[src/rtl/veri_onbellek_temizleyici_if.sv]
// Write channel toward iomem used by the cache maintenance sequencer.
// master drives the request side; slave answers with ready.
interface veri_onbellek_temizleyici_if;
    logic        iomem_valid_o;
    logic        iomem_ready_i;
    logic [3:0]  iomem_wstrb_o;
    logic [31:0] iomem_addr_o;
    logic [31:0] iomem_wdata_o;

    modport master (
        output iomem_valid_o,
        output iomem_wstrb_o,
        output iomem_addr_o,
        output iomem_wdata_o,
        input  iomem_ready_i
    );

    modport slave (
        input  iomem_valid_o,
        input  iomem_wstrb_o,
        input  iomem_addr_o,
        input  iomem_wdata_o,
        output iomem_ready_i
    );
endinterface

[src/rtl/veri_onbellek_temizleyici.sv]
// Cache maintenance sequencer: invalidates every set after reset and, on request,
// writes back valid+dirty words before invalidating. Owns the cache RAM ports while busy.
module veri_onbellek_temizleyici #(
    parameter int unsigned SET_SAYISI = 256,
    parameter logic [12:0] TABAN_ADR  = 13'h0800
) (
    input  logic        clk,
    input  logic        rst,
    input  logic        temizle_istek_i,
    output logic        mesgul_o,
    output logic        temizle_bitti_o,
    output logic [7:0]  yol_A0_o,
    output logic        yol0_EN0_o,
    output logic        yol1_EN0_o,
    output logic [3:0]  yol_WE0_o,
    output logic [40:0] yol_Di0_o,
    input  logic [40:0] yol0_Do0_i,
    input  logic [40:0] yol1_Do0_i,
    input  logic        yol0_valid_i,
    input  logic        yol0_dirty_i,
    input  logic        yol1_valid_i,
    input  logic        yol1_dirty_i,
    output logic        yol0_valid_o,
    output logic        yol0_dirty_o,
    output logic        yol1_valid_o,
    output logic        yol1_dirty_o,
    output logic        lru_o,
    veri_onbellek_temizleyici_if.master iomem
);

    localparam logic [7:0] SON_IDX = 8'(SET_SAYISI - 1);

    typedef enum logic [2:0] {
        BOSTA, KONTROL, YAZ0, YAZ1, TEMIZLE, BITTI
    } durum_t;

    durum_t      durum;
    logic [7:0]  idx;
    logic        geri_yaz;
    logic        kirli1;
    logic        yaz_en;
    logic [8:0]  tag1;
    logic [31:0] veri1;
    logic        kirli0_c;
    logic        kirli1_c;

    assign kirli0_c = geri_yaz & yol0_valid_i & yol0_dirty_i;
    assign kirli1_c = geri_yaz & yol1_valid_i & yol1_dirty_i;

    // Invalidation writes all-zero tag and state bits; data bytes are never touched.
    assign yol_A0_o     = idx;
    assign yol0_EN0_o   = yaz_en;
    assign yol1_EN0_o   = yaz_en;
    assign yol_WE0_o    = 4'h0;
    assign yol_Di0_o    = 41'd0;
    assign yol0_valid_o = 1'b0;
    assign yol0_dirty_o = 1'b0;
    assign yol1_valid_o = 1'b0;
    assign yol1_dirty_o = 1'b0;
    assign lru_o        = 1'b0;

    always_ff @(posedge clk) begin
        if (rst) begin
            durum               <= KONTROL;
            idx                 <= 8'd0;
            geri_yaz            <= 1'b0;
            kirli1              <= 1'b0;
            yaz_en              <= 1'b0;
            mesgul_o            <= 1'b1;
            temizle_bitti_o     <= 1'b0;
            iomem.iomem_valid_o <= 1'b0;
            iomem.iomem_wstrb_o <= 4'h0;
        end else begin
            temizle_bitti_o <= 1'b0;
            case (durum)
                BOSTA: begin
                    if (temizle_istek_i) begin
                        idx      <= 8'd0;
                        geri_yaz <= 1'b1;
                        mesgul_o <= 1'b1;
                        durum    <= KONTROL;
                    end
                end
                KONTROL: begin
                    kirli1 <= kirli1_c;
                    if (kirli0_c || kirli1_c) begin
                        iomem.iomem_valid_o <= 1'b1;
                        iomem.iomem_wstrb_o <= 4'hF;
                        durum               <= kirli0_c ? YAZ0 : YAZ1;
                    end else begin
                        yaz_en <= 1'b1;
                        durum  <= TEMIZLE;
                    end
                end
                YAZ0: begin
                    if (iomem.iomem_ready_i) begin
                        if (kirli1) begin
                            durum <= YAZ1;
                        end else begin
                            iomem.iomem_valid_o <= 1'b0;
                            iomem.iomem_wstrb_o <= 4'h0;
                            yaz_en              <= 1'b1;
                            durum               <= TEMIZLE;
                        end
                    end
                end
                YAZ1: begin
                    if (iomem.iomem_ready_i) begin
                        iomem.iomem_valid_o <= 1'b0;
                        iomem.iomem_wstrb_o <= 4'h0;
                        yaz_en              <= 1'b1;
                        durum               <= TEMIZLE;
                    end
                end
                TEMIZLE: begin
                    yaz_en <= 1'b0;
                    if (idx == SON_IDX) begin
                        temizle_bitti_o <= 1'b1;
                        durum           <= BITTI;
                    end else begin
                        idx   <= idx + 8'd1;
                        durum <= KONTROL;
                    end
                end
                BITTI: begin
                    mesgul_o <= 1'b0;
                    durum    <= BOSTA;
                end
                default: begin
                    mesgul_o <= 1'b0;
                    yaz_en   <= 1'b0;
                    durum    <= BOSTA;
                end
            endcase
        end
    end

    // Write-back address/data: way0 is loaded from the RAM read in KONTROL, way1
    // from its latched copy once way0 has been accepted.
    always_ff @(posedge clk) begin
        if (durum == KONTROL) begin
            tag1  <= yol1_Do0_i[40:32];
            veri1 <= yol1_Do0_i[31:0];
            if (kirli0_c) begin
                iomem.iomem_addr_o  <= {TABAN_ADR, yol0_Do0_i[40:32], idx, 2'b00};
                iomem.iomem_wdata_o <= yol0_Do0_i[31:0];
            end else begin
                iomem.iomem_addr_o  <= {TABAN_ADR, yol1_Do0_i[40:32], idx, 2'b00};
                iomem.iomem_wdata_o <= yol1_Do0_i[31:0];
            end
        end else if (durum == YAZ0 && iomem.iomem_ready_i) begin
            iomem.iomem_addr_o  <= {TABAN_ADR, tag1, idx, 2'b00};
            iomem.iomem_wdata_o <= veri1;
        end
    end

endmodule

[src/flat_wrapper.sv]
// flat-port wrapper written by rule: the top's interface ports become plain ports
module veri_onbellek_temizleyici_flat 
#(
    parameter int unsigned SET_SAYISI = 256,
    parameter logic [12:0] TABAN_ADR  = 13'h0800
)
  (clk, rst, temizle_istek_i, mesgul_o, temizle_bitti_o, yol_A0_o, yol0_EN0_o, yol1_EN0_o, yol_WE0_o, yol_Di0_o, yol0_Do0_i, yol1_Do0_i, yol0_valid_i, yol0_dirty_i, yol1_valid_i, yol1_dirty_i, yol0_valid_o, yol0_dirty_o, yol1_valid_o, yol1_dirty_o, lru_o, iomem_iomem_valid_o, iomem_iomem_wstrb_o, iomem_iomem_addr_o, iomem_iomem_wdata_o, iomem_iomem_ready_i);
  veri_onbellek_temizleyici_if iomem_i ();
  input  logic clk;
  input  logic rst;
  input  logic temizle_istek_i;
  output logic mesgul_o;
  output logic temizle_bitti_o;
  output logic [7:0] yol_A0_o;
  output logic yol0_EN0_o;
  output logic yol1_EN0_o;
  output logic [3:0] yol_WE0_o;
  output logic [40:0] yol_Di0_o;
  input  logic [40:0] yol0_Do0_i;
  input  logic [40:0] yol1_Do0_i;
  input  logic yol0_valid_i;
  input  logic yol0_dirty_i;
  input  logic yol1_valid_i;
  input  logic yol1_dirty_i;
  output logic yol0_valid_o;
  output logic yol0_dirty_o;
  output logic yol1_valid_o;
  output logic yol1_dirty_o;
  output logic lru_o;
  output wire logic [$bits(iomem_i.iomem_valid_o)-1:0] iomem_iomem_valid_o;
  output wire logic [$bits(iomem_i.iomem_wstrb_o)-1:0] iomem_iomem_wstrb_o;
  output wire logic [$bits(iomem_i.iomem_addr_o)-1:0] iomem_iomem_addr_o;
  output wire logic [$bits(iomem_i.iomem_wdata_o)-1:0] iomem_iomem_wdata_o;
  input wire logic [$bits(iomem_i.iomem_ready_i)-1:0] iomem_iomem_ready_i;
  assign iomem_iomem_valid_o = iomem_i.iomem_valid_o;
  assign iomem_iomem_wstrb_o = iomem_i.iomem_wstrb_o;
  assign iomem_iomem_addr_o = iomem_i.iomem_addr_o;
  assign iomem_iomem_wdata_o = iomem_i.iomem_wdata_o;
  assign iomem_i.iomem_ready_i = iomem_iomem_ready_i;
  veri_onbellek_temizleyici #(.SET_SAYISI(SET_SAYISI), .TABAN_ADR(TABAN_ADR)) u_core (.clk(clk), .rst(rst), .temizle_istek_i(temizle_istek_i), .mesgul_o(mesgul_o), .temizle_bitti_o(temizle_bitti_o), .yol_A0_o(yol_A0_o), .yol0_EN0_o(yol0_EN0_o), .yol1_EN0_o(yol1_EN0_o), .yol_WE0_o(yol_WE0_o), .yol_Di0_o(yol_Di0_o), .yol0_Do0_i(yol0_Do0_i), .yol1_Do0_i(yol1_Do0_i), .yol0_valid_i(yol0_valid_i), .yol0_dirty_i(yol0_dirty_i), .yol1_valid_i(yol1_valid_i), .yol1_dirty_i(yol1_dirty_i), .yol0_valid_o(yol0_valid_o), .yol0_dirty_o(yol0_dirty_o), .yol1_valid_o(yol1_valid_o), .yol1_dirty_o(yol1_dirty_o), .lru_o(lru_o), .iomem(iomem_i));
endmodule
[config.mk]
export PLATFORM = asap7
export DESIGN_NAME = veri_onbellek_temizleyici_flat
export DESIGN_NICKNAME = d
export VERILOG_FILES = /design/src/rtl/veri_onbellek_temizleyici_if.sv /design/src/rtl/veri_onbellek_temizleyici.sv /design/src/flat_wrapper.sv
export SDC_FILE = /design/constraint.sdc
export NUM_CORES = 1
export LEC_CHECK = 0
export ABC_CLOCK_PERIOD_IN_PS = 320
export BUFFER_PORTS_ARGS = -buffer_cell BUFx4_ASAP7_75t_R
export CAP_MARGIN = 20
export CORE_ASPECT_RATIO = 0.6
export CORE_MARGIN = 1
export CORE_UTILIZATION = 40
export CORNER = TC
export CTS_CLUSTER_DIAMETER = 15
export CTS_CLUSTER_SIZE = 28
export DETAILED_ROUTE_END_ITERATION = 8
export PLACE_DENSITY_LB_ADDON = 0.2
export SETUP_SLACK_MARGIN = 50.0
export SLEW_MARGIN = 20
export SYNTH_ARGS = -nofsm -noshare
export SYNTH_HDL_FRONTEND = slang
export SYNTH_SLANG_ARGS = --single-unit
[constraint.sdc]
# times in ps, capacitances in fF
create_clock -name clk -period 320 [get_ports clk]
set_input_delay 48 -clock clk [delete_from_list [all_inputs] [get_ports clk]]
set_output_delay 48 -clock clk [all_outputs]
set_load 1 [all_outputs]
== Yosys cells after proc, flatten, opt, wreduce, memory -nomap -nowiden ==
Index checks and enable logic that the tools add are counted.

* Flip-flop bits (word level): 126
* Input port bits: 90
* Output and inout port bits: 131
* Logic and storage cells: 84

* Add/sub/neg operators: 1
* Equality and inequality tests: 13
* Mux-type cells: 35
* Bitwise logic cells: 7
* Reductions and logical operators: 15

{| class="wikitable"
|+ Operators by type and width
! cell !! number
|-
| $mux 32 || 5
|-
| $mux 19 || 1
|-
| $mux 3 || 6
|-
| $mux 4 || 4
|-
| $mux 8 || 2
|-
| $pmux 8 s2 || 1
|-
| $pmux 3 s5 || 1
|-
| $ne 2x2->1 const B || 6
|-
| $pmux 4 s3 || 1
|-
| $mux 1 || 11
|-
| $reduce_and 5->1 || 2
|-
| $add 8x1->8 const B || 1
|-
| $eq 8x8->1 const B || 1
|-
| $eq 3x2->1 const B || 2
|-
| $eq 3x3->1 const B || 2
|-
| $reduce_and 3->1 || 2
|-
| $and 1x1->1 || 4
|-
| $pmux 1 s4 || 1
|-
| $reduce_and 2->1 || 2
|-
| $reduce_bool 2->1 || 2
|-
| $reduce_or 2->1 || 2
|-
| $reduce_or 4->1 || 1
|-
| $eq 3x1->1 const B || 1
|-
| $logic_not 3->1 || 1
|-
| other kinds (7) || 9
|}

== Depth between registers and ports, before layout ==
Gate-level depths: netlist of the first run.

* Depth after elaboration: 5
* Gate-level depth with buffers: 8
* Depth with buffers taken out: 5

== Least setup slack after synthesis of the first run ==
Ideal clock, no wire load.

* Path type: register -> register
* Start point: register u_core.idx[2], in the netlist u_core.yol_A0_o[2]
* End point: register u_core.idx[2], in the netlist u_core.yol_A0_o[2]
* Library setup time: 20.3 ps
* Arrival time: 252.5 ps
* Required time: 299.7 ps
* Path slack: 47.1 ps
* Stages on the path, launching flop included: 6
* Path buffers: 0
* Clock period less this slack: 272.9 ps
* Cell sequence: DFFHQNx1 OR4x2 OR4x2 NAND2x2 OR3x2 AND3x2

* Longest elaborated chain between the ends: 3
* Elaborated cells between the ends (all ways): 6
* Classes of those cells: add/sub (1); eq/ne (2); mux (2); reduce/logical (1)

{| class="wikitable"
|+ Ends and longest elaborated chain
! item !! line !! source
|-
| from (decl) || veri_onbellek_temizleyici.sv:38 || <nowiki>logic [7:0] idx;</nowiki>
|-
| from (signal assigned) || veri_onbellek_temizleyici.sv:121 || <nowiki>idx <= idx + 8'd1;</nowiki>
|-
| $add 8x1->8 or $eq 8x8->1 (tied branches) || veri_onbellek_temizleyici.sv:121, veri_onbellek_temizleyici.sv:117 ||
|-
| $mux 8 or $ne 2x2->1 (tied branches) || - ||
|-
| $pmux 8 s2 or $reduce_and 3->1 (tied branches) || - ||
|}

Several ways; a longest one is shown, not always the timed one. The select of a mux whose other input is x is not followed.
A chain may end at the register's enable or synchronous reset.

== Worst setup path after layout of the first run ==
* Start point: register u_core.durum[1]
* End point: register u_core.iomem.iomem_wdata_o[18] (netlist name)

* Longest elaborated chain between the ends: 3
* Elaborated cells between the ends (all ways): 5
* Classes of those cells: eq/ne (2); mux (1); reduce/logical (2)

{| class="wikitable"
|+ Ends and longest elaborated chain
! item !! line !! source
|-
| from (decl) || veri_onbellek_temizleyici.sv:37 || <nowiki>durum_t durum;</nowiki>
|-
| from (signal assigned) || veri_onbellek_temizleyici.sv:89 || <nowiki>durum <= kirli0_c ? YAZ0 : YAZ1;</nowiki>
|-
| $eq 3x2->1 || veri_onbellek_temizleyici.sv:151 || <nowiki>end else if (durum == YAZ0 && iomem.iomem_ready_i) begin</nowiki>
|-
| $logic_and 1x1->1 || veri_onbellek_temizleyici.sv:151 ||
|-
| $reduce_bool 2->1 (no line) || - ||
|}

Several ways; a longest one is shown, not always the timed one.

==> impl_metrics.csv, run 1 <==
group,metric,value,unit
outcome,outcome,"completed",
clock_network,cts-buffers-inserted,9,
critical_path,worstPathArrival,343,ps
final_layout,fin_area,95.7,um^2
clock_network,htree_num_levels,3,
critical_path,path_class,"flip-flop to flip-flop",
placed_design,gp_congestion,0.547,
synthesis,yosys_warnings,1,
final_layout,final.fill_count,975,
clock_network,cts-root-buf,"BUFx4",
routing,viasPerCell,6.85,
routing,ant_nets,0,
sta,relSlewSlack,68.9,%
routing,dr.pass1.iters,4,
synthesis,synth.distinct_cells,34,
die,die_w,19.8,um
grt,grtUsageTotal,8.42,%
power_and_ir_drop,p_switching,0.000375,W
placed_design,dpl_cell_area,90.1,um^2
synthesis,synth_commonest_cells,"DFFHQNx1, BUFx2, OA21x2",
sta,fmax,3480,MHz
sta,tightestPinTransition,99.4,ps
synthesis,yosysMostFrequentCell,"DFFHQNx1",
sta,hold_viol_final,0,
synthesis,synth_area_per_cell,0.121,um^2
synthesis,synth-async-reset-ratio,0,%
routing,wl_per_cell,2.11,um
synthesis,ys_ff_latch,107,
final_layout,finalNonFillerCells,860,
grt,grt_max_degree,74,
sta,post-route-period-util,89.7,%
clock_network,clk_transition_reported_paths,31,ps
synthesis,synth.cell_area,75.9,um^2
clock_network,cts.sinks,107,
routing,wl,1.81,mm
critical_path,crit_required,376,ps
critical_path,start_kind,"flip-flop",
final_layout,drive_above_1_share,48.7,%
power_and_ir_drop,power_density,14200,nW/um^2
die,die_h,12.7,um
grt,grt_pass1_wl,2.72,mm
sta,period_minus_slack,287,ps
placed_design,portBuffers,155,
synthesis,synth-main-ff-cell,"DFFHQNx1",
routing,remaining_drc_errors,0,
final_layout,nets,868,
placed_design,dp.cells,828,
synthesis,seq_area_frac_synth,41.1,%
critical_path,crit_start,"u_core.durum[1]",
placed_design,post-dp-hpwl,1.29,mm
grt,grt_pass1_vias,5537,
final_layout,syn_to_final_growth,26.0,%
critical_path,path_max_fanout,37,
power_and_ir_drop,swShare,27.6,%
routing,via_count,5895,
clock_network,clk_latency,67,ps
critical_path,r2r-start,"u_core.durum[1]",
power_and_ir_drop,power_frac_clock,20.5,%
die,die_area,251,um^2
die,num_io_pins,221,
sta,finalSetupViolations,0,
grt,grt_overflow,0,
sta,finalWorstSetupSlack,33.0,ps
critical_path,reg2reg_slack,33,ps
clock_network,cts_tree,"done",
die,core,187,um^2
critical_path,setup.worst_path.end_class,"flip-flop",
power_and_ir_drop,pwr-share-seq,43.5,%
clock_network,cts.path.max_buffers,2,
sta,fin_skew,4.70,ps
synthesis,yosysTopAreaCell,"DFFHQNx1",
job,drv_cap,0,
power_and_ir_drop,ir_worst_vdd,3.47,mV
final_layout,diodes,0,
synthesis,synthTopCellsByArea,"DFFHQNx1, OA21x2, BUFx2",
die,initial_utilization,40.7,%
sta,grt_setup_unrepaired,"yes",
sta,finalMaxSlewViolations,0,
synthesis,syn_inst,627,
hold_path,worst_hold_path_type,"input port to flip-flop",
hold_path,hp-start,"yol1_Do0_i[8]",
synthesis,netlist.area_leader.share,41.1,%
power_and_ir_drop,p_int,0.000985,W
routing,drt-initial-drc-count,137,
die,placementRows,39,
placed_design,dp_worst_setup_slack,38.2,ps
power_and_ir_drop,combPwrFrac,35.9,%
power_and_ir_drop,p_leak,85.9,nW
sta,setup_tns,0,ps
[layout by cell type (no fill, tap or decap), types with 3 or more instances in the layout]
master	instances
AO21x1	47
BUFx24	3
BUFx3	25
INVx1	70
OR3x1	46
NAND2x2	22
TIELOx1	64
BUFx4	165
OAI21x1	4
DFFHQNx1	105
AND2x2	4
NOR2x1	6
OA21x2	94
AND3x1	6
BUFx2	3
OR4x1	3
OA211x2	45
NAND2x1	35
AOI21x1	7
[timing repair]
action	in CTS	in global routing
endpoints found under the hold margin	1	0
setup buffers	4	10
resized for setup	3	28
hold buffers	1	0
pin swaps	0	12
cloned	0	2
setup endpoints to repair	43	39
[sequential cells by signal, summed over array words and instances, names as in the netlist]
| name | count |
|---|---|
| u_core.tag1 | 9 |
| u_core.mesgul_o | 1 |
| u_core.iomem.iomem_addr_o | 17 |
| u_core.iomem.iomem_wdata_o | 32 |
| u_core.iomem.iomem_wstrb_o | 1 |
| u_core.temizle_bitti_o | 1 |
| u_core.geri_yaz | 1 |
| u_core.durum | 3 |
| u_core.yol_A0_o | 8 |
| u_core.kirli1 | 1 |
| u_core.veri1 | 32 |
| u_core.yol0_EN0_o | 1 |
[logic make-up (layout without fill, tap and decap cells)]
group	Yosys count	in the layout	share of synthesized area (%)
AOI/OAI and AO/OA	201	201	27.5
buffers and inverters	183	275	15.2
and+or+nand+nor	132	132	15.7
DFF	107	107	41.1
other	2	65	0.115
xor gates and xnor gates	2	2	0.423
[final timing paths]
kind / end / cells after the start
setup / recovery: u_core.iomem.iomem_wdata_o[18] / 6
hold / removal: u_core.veri1[8] / 2
setup reg to reg: u_core.iomem.iomem_wdata_o[18] / 6
hold reg to reg: u_core.mesgul_o / 2
[routing by layer]
metal | GRT usage, % | routed length (um) | part of all wire, % | vias to the layer above
M7 | 0 | 0 | 0 | -
M1 | - | - | - | 2260
M3 | 13.8 | 726 | 40 | 438
M5 | 3.24 | 93 | 5.1 | 0
M4 | 3.78 | 213 | 12 | 128
M6 | 0 | 0 | 0 | 0
M2 | 21.1 | 777 | 43 | 3069
[power groups by stage]
stage          Clock [W]  Combinational, W  Sequential [W]
2_1_floorplan          0          0.000317        0.000600
6_report        0.000279          0.000489        0.000592
3_5_place_dp           0          0.000462        0.000605
3_3_place_gp           0          0.000458        0.000604
5_1_grt         0.000294          0.000514        0.000597
4_1_cts         0.000284          0.000466        0.000587
[worst max-delay path: stages, from the launching register on]
cell	delay [ps]
DFFHQNx1	67
INVx3	17
OR3x2	51
BUFx16f	33
NAND2x2	30
OA211x2	29
AO21x1	16
[stage by stage]
step | util (%) | hold slack (ps) | total power (W)
finish | 51.3 | 6.23 | 0.00136
global route | 51.3 | 1.43 | 0.00140
CTS | 49.9 | 4.60 | 0.00134
detailed placement | 48.3 | 62.2 | 0.00107
global placement | 48.3 | 61.4 | 0.00106
floorplan | - | 54.8 | 0.000917
[final cells by class]
cell class | instances | area (um^2) | share of cell area [%]
tie cells | 65 | 2.84 | 2.97
clock buffers | 14 | 2.38 | 2.48
well taps | 78 | 2.27 | 2.38
inverters | 72 | 3.19 | 3.34
flip-flops and latches | 107 | 31.2 | 32.6
clock inverters | 1 | 0.0729 | 0.0762
repair buffers | 188 | 19.4 | 20.3
multi-input cells | 335 | 34.3 | 35.8
(Power assumes the default switching activity.)
==> run 2: changes to the inputs <==
- ABC_AREA: not set -> 1
==> run 2 against run 1 <==
  * First-iteration DRC count fell by 5.8%
  * Global-route usage fell by 0.38 points
  * Register-to-register slack improved by 12 ps
  * Sequential cell count did not move
  * Worst hold slack got worse by 2.2 ps
  * Clock skew fell by 0.21 ps
  * Via count rose by 5.8%
  * Highest routed layer unchanged
==> impl_metrics.csv, run 2 <==
group,metric,value,unit
sta,finalWorstSetupSlack,45.0,ps
clock_network,cts_tree,"done",
synthesis,syn_inst,722,
clock_network,cts-root-buf,"BUFx4",
sta,setup_tns,0,ps
final_layout,largestRegisters,"u_core.iomem.iomem_wdata_o (32), u_core.veri1 (32), u_core.iomem.iomem_addr_o (17)",
die,num_io_pins,221,
synthesis,yosys_warnings,1,
clock_network,clk_latency,68,ps
sta,post-route-period-util,85.9,%
final_layout,final.fill_count,1006,
die,die_area,278,um^2
routing,viasPerCell,6.32,
final_layout,drive_above_1_share,37.3,%
final_layout,nets,989,
routing,ant_nets,0,
synthesis,synth_fa_ha_area_share,0,%
routing,dr.pass1.iters,4,
final_layout,final_util,51.0,%
critical_path,setup.worst_path.end_class,"flip-flop",
die,die_w,20.9,um
placed_design,dp.cells,926,
die,die_h,13.3,um
synthesis,synth-simple-area-share,17.6,%
routing,wl,1.87,mm
power_and_ir_drop,p_leak,93.4,nW
final_layout,finalNonFillerCells,986,
clock_network,cts.path.max_buffers,2,
critical_path,crit_required,376,ps
synthesis,synth_commonest_cells,"DFFHQNx1, BUFx2, INVx1",
clock_network,clk_transition_reported_paths,32,ps
placed_design,portBuffers,155,
synthesis,netlist.area_leader.share,36.5,%
grt,grt_pass1_vias,5935,
synthesis,synth-xor-area-share,0.376,%
sta,period_minus_slack,275,ps
routing,via_count,6234,
synthesis,synth-compound-area-share,30.2,%
outcome,outcome,"completed",
clock_network,cts-buffers-inserted,9,
routing,remaining_drc_errors,0,
grt,grtUsageTotal,8.03,%
sta,relSlewSlack,67.8,%
sta,finalSetupViolations,0,
grt,grt_overflow,0,
sta,fin_skew,4.49,ps
job,drv_cap,0,
final_layout,syn_to_final_growth,24.2,%
die,placementRows,41,
synthesis,synth.cell_area,85.4,um^2
critical_path,start_kind,"flip-flop",
die,core,208,um^2
placed_design,gp_congestion,0.582,
synthesis,seq_area_frac_synth,36.5,%
routing,drt-initial-drc-count,129,
power_and_ir_drop,ir_worst_vdd,5.25,mV
grt,grt_max_degree,54,
synthesis,ys_ff_latch,107,
critical_path,path_max_fanout,45,
routing,wl_per_cell,1.90,um
hold_path,worst_hold_path_type,"input port to flip-flop",
final_layout,diodes,0,
synthesis,synth_area_per_cell,0.118,um^2
final_layout,mostFrequentLayoutCells,"BUFx4, DFFHQNx1, INVx1",
clock_network,htree_num_levels,3,
sta,grt_setup_unrepaired,"yes",
synthesis,synthTopCellsByArea,"DFFHQNx1, AOI21x1, BUFx2",
synthesis,synth_comb_area_leader,"compound AO/OA/AOI/OAI gates",
clock_network,cts.sinks,107,
synthesis,synth.distinct_cells,28,
synthesis,yosysMostFrequentCell,"DFFHQNx1",
sta,tightestPinTransition,103,ps
sta,hold_viol_final,0,
synthesis,synth-async-reset-ratio,0,%
synthesis,yosysTopAreaCell,"DFFHQNx1",
final_layout,final_common_cell,"BUFx4",
sta,finalMaxSlewViolations,0,
sta,fmax,3640,MHz
power_and_ir_drop,power_density,16300,nW/um^2
die,initial_utilization,41.1,%
placed_design,post-dp-hpwl,1.45,mm
critical_path,worstPathArrival,331,ps
grt,grt_pass1_wl,2.88,mm
critical_path,path_class,"flip-flop to flip-flop",
placed_design,dp_worst_setup_slack,35.5,ps
synthesis,synth-main-ff-cell,"DFFHQNx1",
==> run 2: cell count changes after synthesis, sizes merged, moves of 27 or more <==
cell   delta
OA211    -45
AND2     +43
AOI21    +76
OR3      -47
INV      +27
NAND2    -40
OAI21    +54
NOR2     +55
OA21     -47
==> run 2: cell families (layout without fill, tap and decap cells) <==
kind of cell / count (synthesis) / after routing
DFF: 107 / 107
and+or+nand+nor: 162 / 162
other: 2 / 65
buffers and inverters: 209 / 328
xor gates and xnor gates: 2 / 2
AOI/OAI and AO/OA: 240 / 240
==> run 2: cell type report <==
class                           count  area, um^2  area share, %
Multi-Input combinational cell    404        41.6           39.2
Timing Repair Buffer              213        21.0           19.8
Sequential cell                   107        31.2           29.4
Clock buffer                       14        2.51           2.36
Tie cell                           65        2.84           2.68
Inverter                           99        4.36           4.11
Clock inverter                      2       0.175          0.165
Tap cell                           82        2.39           2.25
==> run 2: per-layer routing <==
layer / track usage (%) / wire length (um) / up-vias
M1: - / - / 2524
M2: 19.4 / 791 / 3197
M3: 13.6 / 769 / 373
M4: 3.32 / 191 / 140
M5: 3.50 / 118 / 0
M6: 0 / 0 / 0
M7: 0 / 0 / -
==> run 2: worst max-delay path: stages (launching register included) <==
cell	delay (ps)
DFFHQNx2	79
AND2x4	33
NOR2x2	17
OAI21x1	19
BUFx8	41
AND2x2	39
AOI21x1	12
==> run 2: stage by stage <==
| stage | instance area (um^2) | hold slack (ps) | power (W) |
|---|---|---|---|
| 2_1_floorplan | 88.2 | 55.6 | 0.00123 |
| 3_3_place_gp | 99.5 | 65.2 | 0.00142 |
| 3_5_place_dp | 99.5 | 65.2 | 0.00143 |
| 4_1_cts | 103 | 0.00454 | 0.00172 |
| 5_1_grt | 106 | 0.164 | 0.00179 |
| 6_report | 106 | 4.04 | 0.00173 |
==> run 2: worst paths after layout <==
check | start | end | slack, ps | cells past startpoint
setup / recovery | u_core.durum[1] | u_core.iomem.iomem_addr_o[10] | 45 | 6
hold / removal | yol0_Do0_i[9] | u_core.iomem.iomem_wdata_o[9] | 4 | 3
setup reg to reg | u_core.durum[1] | u_core.iomem.iomem_addr_o[10] | 45 | 6
hold reg to reg | u_core.veri1[23] | u_core.iomem.iomem_wdata_o[23] | 64 | 3
==> run 2: repair_timing <==
item / in CTS / in global routing
endpoints found under the setup margin: 60 / 48
setup buffers: 3 / 7
resized for setup: 6 / 10
hold buffers: 1 / 33
gates cloned: 0 / 0
pin swaps: 0 / 0
hold endpoints to repair: 1 / 33
==> run 2: report_power, final <==
| group | leakage [nW] | switching, W | internal [W] | total, W |
|---|---|---|---|---|
| Clock | 3.80 | 0.000136 | 0.000163 | 0.000299 |
| Sequential | 24.5 | 0.0000640 | 0.000628 | 0.000692 |
| Combinational | 65.1 | 0.000353 | 0.000382 | 0.000736 |
| Total | 93.4 | 0.000554 | 0.00117 | 0.00173 |
==> run 3: changes to the inputs <==
- CORE_ASPECT_RATIO: 0.6 -> 0.7
- MAX_ROUTING_LAYER: not set -> M5
- REMOVE_ABC_BUFFERS: not set -> 1
==> run 3 against run 2 <==
  * Worst setup slack better by 7.1 ps
  * Design area is 1.8% lower
  * Combinational power is 0.7% lower
  * First-iteration DRC count is 7.8% lower
  * Worst hold slack better by 1.2 ps
  * Core utilization is 0.58 points lower
  * Power is 2.5% lower
  * Critical path depth stayed put
  * Clock-buffer cell count is 1 higher
  * Die area is 0.34% lower
  * Fmax is 2.7% higher
  * Largest power group unchanged
==> impl_metrics.csv, run 3 (same netlist as run 2, synthesis figures left out) <==
group,metric,value,unit
critical_path,crit_buf_inv,1,
sta,tightestPinTransition,122,ps
critical_path,start_kind,"flip-flop",
die,initial_utilization,41.3,%
routing,wl_m4,148,um
outcome,outcome,"completed",
final_layout,seqCellArea,31.2,um^2
sta,finalMaxSlewViolations,0,
sta,hold_viol_final,0,
power_and_ir_drop,total_power,0.00168,W
critical_path,slowest_delay,77,ps
routing,wl,1.87,mm
final_layout,largestRegisters,"u_core.iomem.iomem_wdata_o (32), u_core.veri1 (32), u_core.iomem.iomem_addr_o (17)",
sta,relSlewSlack,62.0,%
hold_path,worst_hold_path_type,"input port to flip-flop",
grt,grt_max_degree,59,
sta,period_minus_slack,268,ps
clock_network,cts_tree,"done",
power_and_ir_drop,power_frac_clock,15.6,%
final_layout,final_util,50.4,%
die,die_w,19.5,um
die,num_io_pins,221,
critical_path,path_max_fanout,58,
final_layout,final.fill_count,1091,
die,core,207,um^2
critical_path,worst_path_max_delay_cell,"DFFHQNx2",
power_and_ir_drop,p_leak,90.5,nW
critical_path,worstPathArrival,323,ps
placed_design,post-dp-hpwl,1.36,mm
routing,wl_m2,801,um
placed_design,gp_congestion,0.580,
grt,grt_pass1_vias,5944,
placed_design,portBuffers,155,
die,placementRows,44,
clock_network,htree_num_levels,3,
power_and_ir_drop,p_int,0.00113,W
power_and_ir_drop,power_density,16200,nW/um^2
clock_network,cts.path.max_buffers,2,
clock_network,cts-root-buf,"BUFx4",
critical_path,reg2reg_slack,52,ps
routing,dr.pass1.iters,4,
critical_path,crit_chain,"AND2x4 -> NOR2x2 -> OAI21x1 -> BUFx10 -> AND2x2 -> AOI21x1",
sta,grt_setup_unrepaired,"no",
power_and_ir_drop,combPwrFrac,43.4,%
routing,remaining_drc_errors,0,
routing,via_count,6226,
clock_network,cts.sinks,107,
final_layout,drive_above_1_share,35.6,%
power_and_ir_drop,swShare,32.6,%
critical_path,crit_required,376,ps
routing,drt-initial-drc-count,119,
die,die_area,277,um^2
final_layout,finalNonFillerCells,970,
grt,grtUsageTotal,10.6,%
grt,grt_overflow,0,
placed_design,dp.cells,932,
power_and_ir_drop,p_switching,0.000549,W
routing,wl_per_cell,1.93,um
job,drv_cap,0,
sta,fmax,3730,MHz
sta,post-route-period-util,83.7,%
final_layout,diodes,0,
final_layout,multi_input_area,41.8,um^2
power_and_ir_drop,ir_worst_vdd,4.32,mV
critical_path,path_class,"flip-flop to flip-flop",
final_layout,nets,967,
sta,finalSetupViolations,0,
routing,wl_m3,792,um
final_layout,mostFrequentLayoutCells,"BUFx4, DFFHQNx1, INVx1",
sta,fin_skew,5.46,ps
grt,grt_pass1_wl,2.89,mm
clock_network,clk_latency,68,ps
routing,viasPerCell,6.42,
final_layout,final_common_cell,"BUFx4",
clock_network,cts-buffers-inserted,9,
power_and_ir_drop,pwr-share-seq,41.0,%
die,die_h,14.2,um
clock_network,clk_transition_reported_paths,31,ps
routing,ant_nets,0,
critical_path,crit_family,"simple AND/OR/NAND/NOR gates",
critical_path,setup.worst_path.end_class,"flip-flop",
final_layout,syn_to_final_growth,22.0,%
==> run 3: cell types whose count changed in the layout (fill, tap and decap cells not counted), moves of 2 or more <==
cell	delta
BUFx3	-3
BUFx2	-18
BUFx10	+3
BUFx24	-2
DFFHQNx1	+2
DFFHQNx2	-2
==> run 3: per-stage QoR <==
step	TNS (ps)	setup slack (ps)	hold slack, ps	instance area, um^2
3_5_place_dp	0	46.3	64.2	99.6
6_report	0	52.1	5.26	104
2_1_floorplan	-14968	-248	42.7	79.5
4_1_cts	0	52.9	1.78	102
3_3_place_gp	0	50.3	63.7	99.6
5_1_grt	0	34.3	0.0544	104
==> run 3: metal layers <==
layer	share of wire (%)	up-vias	global-route usage, %
M1	-	2481	-
M2	43	3210	19.4
M3	42	396	14.4
M4	7.9	139	2.71
M5	6.7	0	3.36
M6	0	0	-
M7	0	-	-
==> run 3: path summary, 6_finish.rpt <==
kind | from | to | depth (start not counted)
setup reg to reg | u_core.durum[1] | u_core.iomem.iomem_wdata_o[10] | 6
setup / recovery | u_core.durum[1] | u_core.iomem.iomem_wdata_o[10] | 6
hold / removal | yol0_Do0_i[40] | u_core.iomem.iomem_addr_o[18] | 3
hold reg to reg | u_core.yol_A0_o[7] | u_core.yol_A0_o[7] | 1
==> run 3: tightest hold or removal path: stages <==
cell and delay, ps:
BUFx4 22, OAI21x1 13, AOI21x1 8
==> run 3: what timing repair did <==
action / 4_1_cts / 5_1_grt
setup buffers: 0 / 5
resized for setup: 2 / 8
endpoints found under the hold margin: 0 / 16
hold buffers: 0 / 16
cloned: 0 / 1
setup endpoints to repair: 31 / 38
pin swaps: 0 / 1
==> run 3: final cells by class <==
| class | count | share of cell area (%) |
|---|---|---|
| multi-input combinational | 405 | 40.2 |
| sequential | 107 | 30.0 |
| timing repair buffer | 190 | 18.3 |
| inverter | 99 | 4.18 |
| tie | 65 | 2.73 |
| tap | 88 | 2.46 |
| clock buffer | 15 | 2.07 |
| clock inverter | 1 | 0.0700 |
==> run 3: power groups by stage <==
stage               Clock (W)  Sequential, W  Combinational, W
global placement            0       0.000706          0.000712
floorplan                   0       0.000705          0.000507
global route         0.000279       0.000699          0.000774
CTS                  0.000267       0.000689          0.000722
finish               0.000262       0.000691          0.000731
detailed placement          0       0.000707          0.000720
